## src/rtl/serial_bit_feeder.sv

```systemverilog
// serial_bit_feeder: parallel-to-serial front end with a one-word holding buffer.
// Define SERIAL_FEEDER_PARITY_EN to append an even-parity slot after each word.
module serial_bit_feeder #(
  parameter int WIDTH     = 8,
  parameter bit MSB_FIRST = 1'b1
) (
  input  logic             clk,
  input  logic             rst,
  input  logic [WIDTH-1:0] in_data,
  input  logic             in_valid,
  output logic             in_ready,
  output logic             out_bit,
  output logic             out_valid,
  output logic             frame_start,
  output logic             busy
`ifdef SERIAL_FEEDER_PARITY_EN
  ,
  output logic             out_is_parity
`endif
);
  localparam int CW = $clog2(WIDTH + 1);
`ifdef SERIAL_FEEDER_PARITY_EN
  localparam logic [CW-1:0] LAST  = CW'(WIDTH);
  localparam logic [CW-1:0] DLAST = CW'(WIDTH - 1);
`else
  localparam logic [CW-1:0] LAST  = CW'(WIDTH - 1);
`endif
  typedef enum logic {IDLE, SHIFT} state_t;
  state_t           r_state, w_state_nx;
  logic [WIDTH-1:0] r_hold, r_shift, w_hold_sh, w_shift_sh;
  logic [CW-1:0]    r_cnt;
  logic             r_hold_valid, r_out_bit, r_out_valid, r_frame_start;
  logic             w_end, w_load, w_adv, w_hold_first, w_shift_top;
`ifdef SERIAL_FEEDER_PARITY_EN
  logic             r_par, r_is_par;
`endif
  always_ff @(posedge clk)
    r_state <= !rst ? IDLE : w_state_nx;
  // r_cnt indexes the slot currently on out_bit; w_end marks the final slot of a frame
  always_comb begin
    w_end        = (r_state == SHIFT) && (r_cnt == LAST);
    w_load       = r_hold_valid && ((r_state == IDLE) || w_end);
    w_adv        = (r_state == SHIFT) && !w_end;
    w_state_nx   = w_load ? SHIFT : (w_end ? IDLE : r_state);
    w_hold_first = MSB_FIRST ? r_hold[WIDTH-1] : r_hold[0];
    w_shift_top  = MSB_FIRST ? r_shift[WIDTH-1] : r_shift[0];
    w_hold_sh    = MSB_FIRST ? (r_hold << 1) : (r_hold >> 1);
    w_shift_sh   = MSB_FIRST ? (r_shift << 1) : (r_shift >> 1);
  end
  // the first bit leaves on the load edge, so the shift register holds the remainder
  always_ff @(posedge clk) begin
    if (!rst) begin
      r_hold        <= '0;
      r_hold_valid  <= 1'b0;
      r_shift       <= '0;
      r_cnt         <= '0;
      r_out_bit     <= 1'b0;
      r_out_valid   <= 1'b0;
      r_frame_start <= 1'b0;
`ifdef SERIAL_FEEDER_PARITY_EN
      r_par         <= 1'b0;
      r_is_par      <= 1'b0;
`endif
    end else begin
      if (in_valid && !r_hold_valid) begin
        r_hold       <= in_data;
        r_hold_valid <= 1'b1;
      end else if (w_load) begin
        r_hold_valid <= 1'b0;
      end
      r_frame_start <= w_load;
      r_out_valid   <= w_load || w_adv;
      if (w_load) begin
        r_out_bit <= w_hold_first;
        r_shift   <= w_hold_sh;
        r_cnt     <= '0;
`ifdef SERIAL_FEEDER_PARITY_EN
        r_par     <= ^r_hold;
`endif
      end else if (w_adv) begin
`ifdef SERIAL_FEEDER_PARITY_EN
        r_out_bit <= (r_cnt == DLAST) ? r_par : w_shift_top;
`else
        r_out_bit <= w_shift_top;
`endif
        r_shift   <= w_shift_sh;
        r_cnt     <= r_cnt + 1'b1;
      end
`ifdef SERIAL_FEEDER_PARITY_EN
      r_is_par <= w_adv && (r_cnt == DLAST);
`endif
    end
  end
  assign in_ready    = !r_hold_valid;
  assign busy        = r_hold_valid || (r_state == SHIFT);
  assign out_bit     = r_out_bit;
  assign out_valid   = r_out_valid;
  assign frame_start = r_frame_start;
`ifdef SERIAL_FEEDER_PARITY_EN
  assign out_is_parity = r_is_par;
`endif
endmodule

```

## config.mk

```make
export PLATFORM = ihp-sg13g2
export DESIGN_NAME = serial_bit_feeder
export DESIGN_NICKNAME = d
export VERILOG_FILES = /design/src/rtl/serial_bit_feeder.sv
export SDC_FILE = /design/constraint.sdc
export NUM_CORES = 1
export LEC_CHECK = 0
export BUFFER_PORTS_ARGS = -buffer_cell sg13g2_buf_2
export CORE_AREA = 25 25 88 91
export CTS_CLUSTER_SIZE = 8
export DETAILED_ROUTE_END_ITERATION = 16
export DIE_AREA = 0 0 113 116
export PLACE_DENSITY = 0.78
export SYNTH_ARGS = -nofsm -noshare
export SYNTH_HDL_FRONTEND = slang
export SYNTH_SLANG_ARGS = --single-unit
```

## constraint.sdc

```tcl
create_clock -name clk -period 1.65 [get_ports clk]
set_clock_uncertainty 0.2 [all_clocks]
set_input_delay 0.165 -clock clk [delete_from_list [all_inputs] [get_ports clk]]
set_output_delay 0.165 -clock clk [all_outputs]
set_load 0.02 [all_outputs]
```

==> metrics.md, run 1 <==
| Metric | Value |
|---|---|
| Status | completed |
| Crit path launch type | flip-flop |
| First-pass GRT wire length | ~6.0 mm |
| FF+latch count, synth | 24 |
| Sequential power share | 73.9% |
| CP Max Fanout | 8 |
| # nets final | around 190 |
| Drt drc | 0 |
| CP arrival | approximately 0.98 ns |
| Mapped Area | around 2100 um^2 |
| Pre-antenna DRT Iters | 4 |
| Unique masters post-synth | 21 |
| Core area | approximately 4000 um^2 |
| Final Wtd Congestion | ~0.46 |
| PortBufs | 15 |
| Clock transition at the registers of the reported paths | ~0.060 ns |
| Diodes inserted | 0 |
| Endpoints failing hold | 0 |
| Final Max Slew Viols | 0 |
| Setup TNS | 0 ns |
| First-iteration detailed-routing DRC count | 90 |
| Post-synthesis sequential area ratio | a little under three fifths |
| Max-fanout violation count | 0 |
| Layout cell share with drive strength beyond 1 | approximately 13% |
| Post-route ant nets | 0 |
| Final Setup Violations | 0 |
| RSZ-0062 raised after global routing | no |
| Area Overhead vs Synth | 22.7% |
| Die Y | approximately 120 um |
| FP Rows | 17 |
| Post-DR vias/cell | 5.53 |
| Via count | between 900 and 1000 |
| CTS Buf Count | 5 |
| Io pins | 16 |
| Avg Cell Area, Syn | around 17 um^2 |
| Clk sinks | 24 |
| CTS Buffer Depth | 2 |
| Final wirelength | 3.60 mm |
| Slew margin rel. | 88.4% |
| Tap Count | 0 |
| Gr usage total | slightly above 4% |
| Die X | 113 um |
| Max Cap Viol | 0 |
| Psw | between 150 and 200 uW |
| Min setup slack post-route | between 0.3 and 0.4 ns |
| Kind of critical path | reg2out |
| Placed cell count | roughly 170 |
| Worst Path Required | approximately 1.3 ns |
| Clk pwr share | roughly 15% |
| Worst-margin pin slew | approximately 0.29 ns |
| Pin count of the biggest net entering global routing | 9 |
| H-tree depth | 2 |
| Int Power | approximately 950 uW |
| Pre-CTS setup slack | between 0.3 and 0.4 ns |
| Total gr overflow | 0 |
| Hpwl dp | around 2.8 mm |
| Worst Hold Class | in2reg |
| Achievable frequency | about 0.74 GHz |
| Yosys synthesis warning count | 1 |
| Fin crit period | about 1.3 ns |
| Initial Utilization | 53.2% |
| Root cell of the clock tree | buf_2 |
| TritonCTS clock tree | built |
| Switch share | between 15 and 20% |
| WL/cell | between 20 and 25 um |
| Maximum VDD drop | 10.4 mV |
| Post-Layout Cell Count | 179 |
| Setup Buffers After CTS | 0 |
| Final instance area | about 2600 um^2 |
| Die area | between 10000 and 15000 um^2 |
| Initial antenna violation count | 0 |
| Crit end category | primary output |
| Logic gate share of total power | between 10 and 15% |
| Cells after synthesis | between 100 and 150 |
| Vias in the first global route | 1040 |
| Share of the clock period used by the worst path | 81.7% |
| Cell Area, Placed | 2430 um^2 |
| Power per Cell Area | around 440 nW/um^2 |
| Later-pin clock latency in the skew report | approximately 0.20 ns |
| Pleak | 0.0982 uW |
## final timing paths
| check | endpoint | startpoint | cells after the start | slack [ns] |
|---|---|---|---|---|
| setup / recovery | busy | r_state | 5 | 0.30 |
| setup reg to reg | r_shift[5] | r_cnt[0] | 4 | 0.34 |
| hold / removal | r_hold_valid | in_valid | 4 | 0.04 |
| hold reg to reg | r_cnt[3] | r_cnt[3] | 2 | 0.11 |
## cell usage in the layout, fill, tap and decap left out
cell and n:
dfrbpq_1 24, tiehi 24, buf_2 20, nand2b_1 17
nand2_1 15, a21oi_1 15, o21ai_1 12, nor2b_1 11
buf_1 11, dlygate4sd3_1 9, a221oi_1 7, inv_1 4
and3_1 2, nor2_1 1, nand2_2 1, nand2b_2 1
mux2_1 1, mux2_2 1, nor2b_2 1, a22oi_1 1
nor3_1 1
## worst max-delay path, cell delays in order (launching register included)
cell	delay (ns)
dfrbpq_1	0.20
buf_1	0.16
buf_1	0.19
nor2_1	0.08
inv_1	0.06
buf_2	0.10
## cells by family after synthesis
kind of cell / after synthesis / share of synthesized area [%]
simple gates: 50 / 20.7
compound gates: 35 / 16.8
flops: 24 / 55.1
buf+inv: 13 / 5.27
mux: 2 / 1.79
other cells: 1 / 0.340
## power groups by stage
stage                     Sequential (uW)  Clock (uW)  Combinational (uW)
final                                 845         172                 127
after CTS                             845         180                 126
after detailed placement              860           0                 112
after global routing                  846         204                 141
after global placement                858           0                 108
after floorplan                       856           0                84.3
## final cells by class
class,count,area (um^2)
inverter,4,21.8
fill,209,1390
sequential,24,1180
multi-input combinational,87,838
clock buffer,5,45.4
timing repair buffer,35,363
tie,24,174
## cells in the mapped netlist
library cell | instances | area share, %
dfrbpq_1 | 24 | 55
nand2b_1 | 17 | 7.2
a21oi_1 | 15 | 6.4
nand2_1 | 15 | 5.1
o21ai_1 | 12 | 5.1
nor2b_1 | 11 | 4.7
a221oi_1 | 7 | 4.8
buf_2 | 5 | 2.1
inv_1 | 4 | 1.0
buf_1 | 3 | 1.0
and3_1 | 2 | 1.2
a22oi_1 | 1 | 0.51
buf_8 | 1 | 1.1
mux2_1 | 1 | 0.85
mux2_2 | 1 | 0.94
nand2_2 | 1 | 0.51
nand2b_2 | 1 | 0.68
nor2_1 | 1 | 0.34
nor2b_2 | 1 | 0.60
nor3_1 | 1 | 0.43
tiehi | 1 | 0.34
## routing by layer
| metal | vias to the layer above | routed length [um] | track usage, % |
|---|---|---|---|
| Metal4 | 0 | 166 | 0.352 |
| Metal5 | - | 0 | 0 |
| Metal2 | 435 | 2090 | 10.4 |
| Metal3 | 29 | 1340 | 5.96 |
| Metal1 | 526 | - | - |
## flip-flops by register name, indices dropped and copies added, names as in the netlist
name,flops
r_hold,8
r_shift,7
r_cnt,4
frame_start,1
out_bit,1
out_valid,1
r_hold_valid,1
r_state,1
## what timing repair did
action / 4_1_cts / 5_1_grt
resized for setup: 0 / 0
hold buffers: 9 / 0
hold endpoints to repair: 12 / 0
## metrics by stage
| step | utilization [%] | total power [uW] | hold slack [ns] |
|---|---|---|---|
| 6_report | 65.3 | 1140 | 0.0445 |
| 5_1_grt | 65.3 | 1190 | 0.0357 |
| 4_1_cts | 65.3 | 1150 | 0.0348 |
| 3_5_place_dp | 60.5 | 972 | 0.0933 |
| 3_3_place_gp | 60.5 | 966 | 0.0871 |
| 2_1_floorplan | - | 940 | 0.0506 |
(Power assumes the default switching activity.)
==> run 2, diff against run 1 <==
Clock period 1.65 ns to 1.39 ns, I/O delays scaled along.
==> metrics.md, run 2 (same netlist as run 1, synthesis figures left out) <==
| Metric | Value |
|---|---|
| CP arrival | approximately 0.9 ns |
| # nets final | between 150 and 200 |
| RSZ-0062 raised after global routing | no |
| Slew margin rel. | 93.2% |
| Final Setup Violations | 0 |
| Pleak | ~0.10 uW |
| Largest register FFs | 8 |
| Fin crit period | 1.24 ns |
| Register area | ~1200 um^2 |
| Reg with most FFs | r_hold |
| Commonest cells after routing, fill and taps aside | dfrbpq_1 (24), tiehi (24), buf_2 (20) |
| Gr busiest metal | Metal2 |
| Drt drc | 0 |
| Logic gate share of total power | 10.9% |
| Worst-margin pin slew | between 0.15 and 0.2 ns |
| Reg2Reg Setup Slack | between 0.2 and 0.3 ns |
| Root cell of the clock tree | buf_2 |
| FP Rows | 17 |
| Die Y | around 120 um |
| Post-CTS resize count | 0 |
| First-iteration detailed-routing DRC count | 54 |
| Diodes inserted | 0 |
| Worst Path Required | about 1.1 ns |
| Kind of critical path | reg2out |
| Endpoints failing hold | 0 |
| PortBufs | 15 |
| CP Max Fanout | 8 |
| Metal3 Use GR | ~6.0% |
| Largest registers | r_hold: 8 flops, r_shift: 7 flops, r_cnt: 4 flops |
| Post-DR vias/cell | ~5.3 |
| WL/cell | about 19 um |
| Maximum VDD drop | roughly 3.2 mV |
| H-tree depth | 2 |
| Gr usage total | under 10% |
| Achievable frequency | between 0.8 and 0.9 GHz |
| Sequential power share | approximately three quarters |
| Vias in the first global route | 1006 |
| Status | completed |
| R2R depth | 3 |
| WHS Path Cells | 4 |
| Cell Area, Placed | approximately 2400 um^2 |
| Pin count of the biggest net entering global routing | 9 |
| Initial antenna violation count | 0 |
| Wl on Metal2 | around 1.9 mm |
| DR WL Metal4 | 86 um |
| GR Layer Usage Metal2 | 10.4% |
| Setup TNS | 0 ns |
| Psw | between 200 and 250 uW |
| Io pins | 16 |
| Core area | 4010 um^2 |
| Metal4 Usage GRT | 0% |
| Die area | 13100 um^2 |
| Via count | about 950 |
| Crit path launch type | flip-flop |
| Max Cap Viol | 0 |
| Final Max Slew Viols | 0 |
| Total gr overflow | 0 |
| Clk pwr share | between 10 and 15% |
| Worst Hold Class | in2reg |
| Clk sinks | 24 |
| Power per Cell Area | 516 nW/um^2 |
| Final wirelength | 3.33 mm |
| Multi-input gate area | around 840 um^2 |
| Overall power | roughly 1400 uW |
| Clock transition at the registers of the reported paths | ~0.060 ns |
| Fill cells | 198 |
| Pre-antenna DRT Iters | 3 |
| Die X | between 100 and 150 um |
| Final instance area | around 2600 um^2 |
| CTS Buffer Depth | 2 |
| Tap Count | 0 |
| Final Wtd Congestion | 0.469 |
| TritonCTS clock tree | built |
| Hpwl dp | 2.56 mm |
| Later-pin clock latency in the skew report | approximately 0.19 ns |
| CTS Buf Count | 5 |
| First-pass GRT wire length | 5.81 mm |
| Post-route ant nets | 0 |
| Max-fanout violation count | 0 |
| Switch share | between 10% and 20% |
| Metal3 wire len | ~1.3 mm |
| Area Overhead vs Synth | 22.7% |
| Layout cell share with drive strength beyond 1 | around 13% |
| Share of the clock period used by the worst path | between 80% and 90% |
| Crit end category | primary output |
| Initial Utilization | 53.2% |
| Int Power | approximately 1100 uW |
run 2: cell counts in the layout (fill, tap and decap cells not counted):
Identical to the previous run, type by type.
run 2: critical path: stages, from the launching register on:
cell and delay [ns]:
dfrbpq_1 0.25, buf_1 0.20, nor2_1 0.10, inv_1 0.06
buf_2 0.10
run 2: layer usage:
metal / part of all wire (%) / vias to the layer above
Metal4: 2.6 / 0
Metal3: 40 / 13
Metal5: 0 / -
Metal2: 57 / 405
Metal1: - / 530
run 2: area by class of cell:
class                      instances  area share (%)
clock buffer                       5            1.73
inverter                           4           0.832
multi-input combinational         87            32.0
sequential                        24            44.9
tie                               24            6.65
timing repair buffer              35            13.9
run 2: what timing repair did:
item | in CTS | in global routing
setup endpoints to repair | 0 | 0
endpoints found under the hold margin | 12 | 0
setup buffers | 0 | 0
hold buffers | 9 | 0
run 2: per-stage QoR:
stage	setup WS (ns)	hold slack (ns)	util, %	cells
6_report	0.151	0.0263	65.3	179
5_1_grt	0.0436	0.0194	65.3	179
4_1_cts	0.134	0.0121	65.3	179
3_5_place_dp	0.331	0.0915	60.5	165
3_3_place_gp	0.350	0.0896	60.5	165
2_1_floorplan	0.367	0.0246	-	148
run 2: power by group through the flow:
stage	Sequential, uW	Combinational, uW	Clock, uW
finish	1000	147	200
global route	1010	165	241
CTS	1000	147	211
detailed placement	1020	132	0
global placement	1020	129	0
floorplan	1020	100	0
run 2: path summary, 6_finish.rpt:
kind / end / start
hold reg to reg: r_cnt[3] / r_cnt[3]
setup / recovery: busy / r_hold_valid
hold / removal: r_hold_valid / in_valid
setup reg to reg: out_bit / r_cnt[2]
==> run 3, diff against run 2 <==
Settings changed: CORE_AREA 25 25 88 91 to default, CORE_MARGIN from default to 25, CORE_UTILIZATION from default to 35, DIE_AREA 0 0 113 116 to default, PLACE_DENSITY 0.78 to 0.54, REMOVE_ABC_BUFFERS from default to 1.
Clock period 1.39 ns to 1.5 ns, I/O delays scaled along.
==> metrics.md, run 3 (same netlist as run 1, synthesis figures left out) <==
| Metric | Value |
|---|---|
| Io pins | 16 |
| Worst Path Required | approximately 1.2 ns |
| Fill cells | roughly 370 |
| Achievable frequency | around 0.77 GHz |
| Final Max Slew Viols | 0 |
| Worst-margin pin slew | 0.214 ns |
| Diodes inserted | 0 |
| FP Rows | 20 |
| Register area | 1180 um^2 |
| Crit path launch type | flip-flop |
| CTS Buf Count | 5 |
| WL/cell | 20.6 um |
| Via count | 947 |
| Reg with most FFs | r_hold |
| Max Cap Viol | 0 |
| Die Y | 128 um |
| Later-pin clock latency in the skew report | 0.19 ns |
| Drt drc | 0 |
| CP arrival | 0.96 ns |
| Crit end category | primary output |
| H-tree depth | 2 |
| Total gr overflow | 0 |
| Clock transition at the registers of the reported paths | around 0.04 ns |
| Slew margin rel. | 91.5% |
| Kind of critical path | reg2out |
| Initial antenna violation count | 0 |
| CP Max Fanout | 8 |
| CTS Buffer Depth | 2 |
| Initial Utilization | a little over a third |
| Hold_buf cts | 9 |
| Area Overhead vs Synth | 24.0% |
| Pleak | about 0.21 uW |
| Pin count of the biggest net entering global routing | 9 |
| Max-fanout violation count | 0 |
| Final wirelength | between 3 and 4 mm |
| Setup TNS | 0 ns |
| Pre-antenna DRT Iters | 4 |
| Clk sinks | 24 |
| First-pass GRT wire length | approximately 6.1 mm |
| Post-DR vias/cell | around 5.3 |
| TritonCTS clock tree | built |
| Reg2Reg Setup Slack | 0.25 ns |
| Commonest cells after routing, fill and taps aside | dfrbpq_1 (24), tiehi (24), nand2b_1 (17) |
| PortBufs | 15 |
| # nets final | ~190 |
| Root cell of the clock tree | buf_4 |
| Post-route ant nets | 0 |
| Post-CTS resize count | 0 |
| Endpoints failing hold | 0 |
| Maximum VDD drop | between 3 and 4 mV |
| Layout cell share with drive strength beyond 1 | between 10 and 15% |
| Final core area utilization | ~45% |
| Fin crit period | about 1.3 ns |
| Tap Count | 0 |
| Final Wtd Congestion | around 0.47 |
| Hpwl dp | 2.78 mm |
| Multi-input gate area | between 800 and 900 um^2 |
| Status | completed |
| Setup Buffers After CTS | 0 |
| Largest register FFs | 8 |
| First-iteration detailed-routing DRC count | 39 |
| Largest registers | r_hold: 8 flops, r_shift: 7 flops, r_cnt: 4 flops |
| Gr usage total | 3.38% |
| Die X | 128 um |
| WHS | 0.0405 ns |
| Vias in the first global route | 998 |
| Final Setup Violations | 0 |
| Power per Cell Area | slightly above 500 nW/um^2 |
| RSZ-0062 raised after global routing | no |
| Die area | 16400 um^2 |
| Share of the clock period used by the worst path | between 80% and 90% |
| Worst Hold Class | in2reg |
| Core area | 5840 um^2 |
-- run 3: changes by cell type in the layout (fill, tap and decap cells not counted) --
| cell | delta |
|---|---|
| buf_4 | +5 |
| buf_2 | -5 |
-- run 3: per-stage QoR --
stage | std cells | power (uW) | instance area [um^2] | setup slack [ns]
after floorplan | 139 | 1020 | 2210 | 0.376
after global placement | 165 | 1070 | 2430 | 0.298
after detailed placement | 165 | 1070 | 2430 | 0.277
after CTS | 179 | 1340 | 2650 | 0.162
after global routing | 179 | 1380 | 2650 | 0.0822
final | 179 | 1330 | 2650 | 0.193
-- run 3: path summary, 6_finish.rpt --
| kind | startpoint | endpoint | depth (start not counted) |
|---|---|---|---|
| min reg2reg | r_hold[6] | r_hold[6] | 2 |
| max | r_hold_valid | busy | 4 |
| min | in_valid | r_hold[4] | 4 |
| max reg2reg | r_cnt[0] | r_shift[1] | 4 |
-- run 3: cell type report --
| type | instances | share of cell area (%) |
|---|---|---|
| clock buffers | 5 | 2.74 |
| flip-flops and latches | 24 | 44.4 |
| multi-input cells | 87 | 31.7 |
| tie cells | 24 | 6.58 |
| inverters | 4 | 0.823 |
| repair buffers | 35 | 13.7 |
-- run 3: worst max-delay path, cell delays in order (launching register included) --
cell	delay (ns)
dfrbpq_1	0.29
buf_1	0.21
nor2_1	0.09
inv_1	0.06
buf_2	0.11
-- run 3: routing by layer --
metal   GRT usage, %  up-vias  routed length (um)
Metal1             -      526                   -
Metal3          4.94       13                1440
Metal5             0        -                   0
Metal2          9.09      408                2230
Metal4             0        0                  22
-- run 3: power by group --
| group | internal (uW) | switching [uW] |
|---|---|---|
| Combinational | 69.8 | 68.3 |
| Clock | 123 | 138 |
| Sequential | 917 | 18.6 |
| Total | 1110 | 225 |
